### src/rtl/alu_sequencer.sv
// alu_sequencer: walks a small program RAM of {op, imm} steps, feeding each
// step to an external combinational ALU as acc <- ALU(op, acc, imm). It
// gathers sticky overflow/BAF flags and the final zero flag for the host.

module alu_sequencer #(
    parameter int         DEPTH  = 8,
    parameter int         AW     = 3,
    parameter logic [3:0] END_OP = 4'b0001
) (
    input  logic          clk,
    input  logic          rst_n,
    input  logic          prog_we,
    input  logic [AW-1:0] prog_addr,
    input  logic [3:0]    prog_op,
    input  logic [5:0]    prog_imm,
    input  logic          start,
    input  logic [5:0]    acc_init,
    output logic          busy,
    output logic          done,
    output logic [5:0]    result,
    output logic          iof_sticky,
    output logic          baf_sticky,
    output logic          zf_last,
    output logic [AW:0]   steps,
    output logic [5:0]    alu_x,
    output logic [5:0]    alu_y,
    output logic [3:0]    alu_op,
    input  logic [5:0]    alu_z,
    input  logic          alu_iof,
    input  logic          alu_baf,
    input  logic          alu_zf
);

    typedef enum logic [1:0] {
        IDLE = 2'd0,
        RUN  = 2'd1,
        DONE = 2'd2
    } state_t;

    state_t        state_q;
    logic [AW-1:0] pc_q;
    logic [AW-1:0] pc_d;
    logic [5:0]    acc_q;
    logic          iof_q;
    logic          baf_q;
    logic          zf_q;
    logic [AW:0]   steps_q;
    logic [AW:0]   steps_d;

    // Program storage is deliberately not reset; the host loads it before use.
    logic [9:0]    prog_q [DEPTH];

    logic [3:0]    curOp;
    logic [5:0]    curImm;
    logic          isEnd;
    logic          lastSlot;
    logic          running;

    assign {curOp, curImm} = prog_q[pc_q];
    assign isEnd    = (curOp == END_OP);
    assign lastSlot = (pc_q == AW'(DEPTH - 1));
    assign running  = (state_q == RUN);

    // The last slot never advances the pc, so the program cannot wrap around.
    assign pc_d    = lastSlot ? pc_q : pc_q + AW'(1);
    assign steps_d = steps_q + (AW+1)'(1);

    assign busy       = running;
    assign done       = (state_q == DONE);
    assign result     = acc_q;
    assign iof_sticky = iof_q;
    assign baf_sticky = baf_q;
    assign zf_last    = zf_q;
    assign steps      = steps_q;

    // The terminator is never presented to the ALU; it sees a harmless op 0 instead.
    assign alu_x  = acc_q;
    assign alu_y  = running ? curImm : 6'd0;
    assign alu_op = (running && !isEnd) ? curOp : 4'b0000;

    // Program writes are accepted whenever a run is not in progress.
    always_ff @(posedge clk) begin
        if (prog_we && (state_q != RUN)) begin
            prog_q[prog_addr] <= {prog_op, prog_imm};
        end
    end

    // Run control: seed on start, one ALU step per cycle, one-cycle DONE pulse.
    always_ff @(posedge clk or negedge rst_n) begin
        if (!rst_n) begin
            state_q <= IDLE;
            pc_q    <= '0;
            acc_q   <= '0;
            iof_q   <= 1'b0;
            baf_q   <= 1'b0;
            zf_q    <= 1'b0;
            steps_q <= '0;
        end else begin
            case (state_q)
                IDLE: begin
                    if (start) begin
                        acc_q   <= acc_init;
                        pc_q    <= '0;
                        steps_q <= '0;
                        iof_q   <= 1'b0;
                        baf_q   <= 1'b0;
                        zf_q    <= 1'b0;
                        state_q <= RUN;
                    end
                end
                RUN: begin
                    if (isEnd) begin
                        state_q <= DONE;
                    end else begin
                        acc_q   <= alu_z;
                        iof_q   <= iof_q | alu_iof;
                        baf_q   <= baf_q | alu_baf;
                        zf_q    <= alu_zf;
                        steps_q <= steps_d;
                        pc_q    <= pc_d;
                        if (lastSlot) begin
                            state_q <= DONE;
                        end
                    end
                end
                DONE: begin
                    state_q <= IDLE;
                end
                default: begin
                    state_q <= IDLE;
                end
            endcase
        end
    end

endmodule

### config.mk
export PLATFORM = asap7
export DESIGN_NAME = alu_sequencer
export DESIGN_NICKNAME = d
export VERILOG_FILES = /design/src/rtl/alu_sequencer.sv
export SDC_FILE = /design/constraint.sdc
export NUM_CORES = 1
export LEC_CHECK = 0
export ABC_AREA = 1
export BUFFER_PORTS_ARGS = -buffer_cell BUFx2_ASAP7_75t_R
export CAP_MARGIN = 0
export CORE_MARGIN = 2
export CORE_UTILIZATION = 55
export CORNER = BC
export DETAILED_ROUTE_END_ITERATION = 7
export PLACE_DENSITY = 0.82
export SYNTH_ARGS = -nofsm -noshare
export SYNTH_HDL_FRONTEND = slang
export SYNTH_SLANG_ARGS = --single-unit
### constraint.sdc
# times in ps, capacitances in fF
create_clock -name clk -period 650 [get_ports clk]
set_input_delay 65 -clock clk [delete_from_list [all_inputs] [get_ports clk]]
set_output_delay 65 -clock clk [all_outputs]
set_load 0.5 [all_outputs]
==> out/metrics.csv <==
metric,value,unit
Final HPWL DP,1130,um
post-synthesis area per instance,0.121,um^2
Ant. Diodes,0,
HP Class,primary input to asynchronous set/reset pin,
slew at the pin with the worst max-slew slack,253,ps
CP arrival,376,ps
CTS root buf,BUFx4,
GP Congestion,0.561,
Worst R2R Path Depth,9,
crit-path most repeated cell,OAI21x1,
Area growth syn-to-layout,6.78,%
Port-buffer cells,62,
Post-synth ARST share,18.4,%
fmax,2270,MHz
count of warnings emitted by yosys,1,
Final min period,441,ps
width of the die,16.2,um
io pins,63,
die height,16.2,um
CP Class,register to primary output,
Vias/cell,6.86,
Clock Latency Late Sink,50,ps
PostCTS Resize Cnt,0,
pwr dens,15700,nW/um^2
hold buffers post-CTS,0,
via count,5584,
Slew headroom,20.8,%
R2R Setup Slk,266,ps
Site Rows,44,
Min Hold Slack,18.4,ps
M4 WL,181,um
setup tns final,0,ps
CTS tree,done,
First-pass DRT Iterations,4,
reg2reg start,pc_q[1]$_DFFE_PN0P_,
vias in the first global route,5049,
clock buffer depth,2,
Required @ worst endpoint,585,ps
"Max FO, Critical Path",31,
Fin. Hold Viols,0,
M2 Routed Length,631,um
fin. max-slew vios,0,
Tot GR Track Use,7.28,%
"Reg clk slew, reported paths",22,ps
synthesized cell area,82.0,um^2
final net count,753,
Max Used Layer,M5,
Critical Path Sink Type,primary output,
"Cell Area, Placed",84.9,um^2
"Seq/Total Area, Yosys",36.8,%
maximum vdd drop,3.27,mV
critical-path cell list,INVx4 -> OAI21x1 -> INVx1 -> OAI21x1 -> NAND2x1 -> NOR2x1 -> NAND2x2 -> AND3x1 -> BUFx2,
post-route clock period utilization,67.8,%
Worst path max stage delay,131,ps
Yosys cell types,24,
max cap viols,0,
share of cells above drive strength 1,20.5,%
CTS Buf Count,9,
Setup Viol. Count Final,0,
die area,263,um^2
H-Tree Level Count,3,
Leakage Power,0.0464,uW
Mapped Cells,678,
final instance area,87.5,um^2
Finished Layout Cells,814,
post-CTS setup buffer count,0,
Synth Flop Type,DFFHQNx1,
Slowest cell on crit path,DFFASRHQNx1,
gr ovfl total,0,
ANT nets after route,0,
M3 WL,706,um
largest net degree at the start of global routing,33,
Total Wirelength,1550,um
first-pass GRT wire length,2520,um
outcome,"complete, no violations",
# DRC,0,
Reg2Reg Capture Point,alu_x[2]$_DFFE_PN0P_,
Inst Count DP,798,
RSZ-0062 raised after global routing,false,
Core Footprint,144,um^2
starting density of the core,56.8,%
Synth Register Bits,98,
drt initial violations,202,
startpoint types,register,
Fin Clk Skew,3.64,ps
drt wl/cell,1.91,um
Num Clock Sinks,98,
[layer usage]
layer | global-route usage (%) | up-vias
M7 | 0 | -
M6 | 0 | 0
M5 | 1.57 | 0
M4 | 2.21 | 32
M3 | 13.6 | 350
M2 | 18.1 | 3008
M1 | - | 2194
[stage by stage]
step	util (%)	power [uW]	setup WS (ps)
after floorplan	-	1170	402
after global placement	58.8	1220	274
after detailed placement	58.8	1230	269
after CTS	60.6	1370	213
after global routing	60.6	1420	197
final	60.6	1370	209
[sequential cells by signal, summed over array words and instances, names as in the netlist]
| register | flops |
|---|---|
| iof_sticky | 1 |
| alu_x | 6 |
| prog_q | 80 |
| zf_last | 1 |
| baf_sticky | 1 |
| state_q | 2 |
| pc_q | 3 |
| steps | 4 |
[logic make-up (layout without fill, tap and decap cells)]
kind of cell           count (synthesis)  in the layout  synth area share, %
DFF                                   98             98                 36.8
and+or+nand+nor                      236            236                 27.1
AOI/OAI and AO/OA                    193            193                 24.4
buffers and inverters                150            181                 11.7
other                                  1             18               0.0534
[Yosys cell counts (5+ instances only)]
library cell  instances  area, um^2
AO21x1               81        7.09
DFFASRHQNx1          18        6.82
BUFx2                29        2.11
AND2x2                6       0.525
NAND2x2              14        2.04
AND3x1               22        1.92
BUFx6f                5       0.729
DFFHQNx1             80        23.3
NAND2x1              78        6.82
NOR2x2               11        1.60
BUFx3                 7       0.612
INVx1                98        4.29
NOR2x1              104        9.10
AOI21x1              27        3.15
OA21x2               35        3.57
OAI21x1              38        4.43
AO221x1              12        1.75
BUFx12f               5        1.31
[worst max-delay path, delay by kind of cell (launching register included)]
kind	cells	cell delay [ps]
AO/OA/AOI/OAI	2	30
flip-flops	1	131
buffers and inverters	3	89
AND/OR/NAND/NOR	4	60
[cell usage in the layout, fill, tap and decap left out]
cell type / synthesis / layout
AND2x2: 6 / 6
AO21x1: 81 / 81
NAND2x2: 14 / 14
OA21x2: 35 / 35
NAND2x1: 78 / 78
DFFHQNx1: 80 / 80
INVx2: 2 / 2
BUFx4f: 2 / 1
CKINVDCx5p33: 0 / 3
AO221x1: 12 / 12
TIEHIx1: 1 / 18
BUFx2: 29 / 62
INVx6: 1 / 1
NAND3x1: 1 / 1
INVx3: 0 / 2
NOR2x1: 104 / 104
NOR2x2: 11 / 11
INVx1: 98 / 98
OAI21x1: 38 / 38
BUFx24: 0 / 1
INVx4: 1 / 1
AOI21x1: 27 / 27
AND3x1: 22 / 22
BUFx6f: 5 / 1
DFFASRHQNx1: 18 / 18
BUFx4: 0 / 9
[worst max path at each step]
stage,from,to,slack (ps),cells after the start
finish,pc_q[1]$_DFFE_PN0P_,alu_op[0],209,9
global route,pc_q[1]$_DFFE_PN0P_,alu_op[0],197,9
CTS,pc_q[0]$_DFFE_PN0P_,alu_op[0],213,11
detailed placement,pc_q[0]$_DFFE_PN0P_,alu_op[0],269,11
global placement,pc_q[0]$_DFFE_PN0P_,alu_op[0],274,11
floorplan,pc_q[0]$_DFFE_PN0P_,alu_y[3],402,8
[report_power, final]
part,leakage [uW],switching [uW],internal (uW)
Clock,0.00161,85.2,63.6
Combinational,0.0306,374,313
Sequential,0.0142,108,426
Total,0.0464,568,803
[layout make-up]
cell class	count	area [um^2]
fill	757	56.8
multi-input combinational	429	42.2
sequential	98	30.2
timing repair buffer	63	4.67
inverter	102	4.61
tap	88	2.57
clock buffer	11	1.47
clock inverter	5	1.11
tie	18	0.787
(Power assumes the default switching activity.)
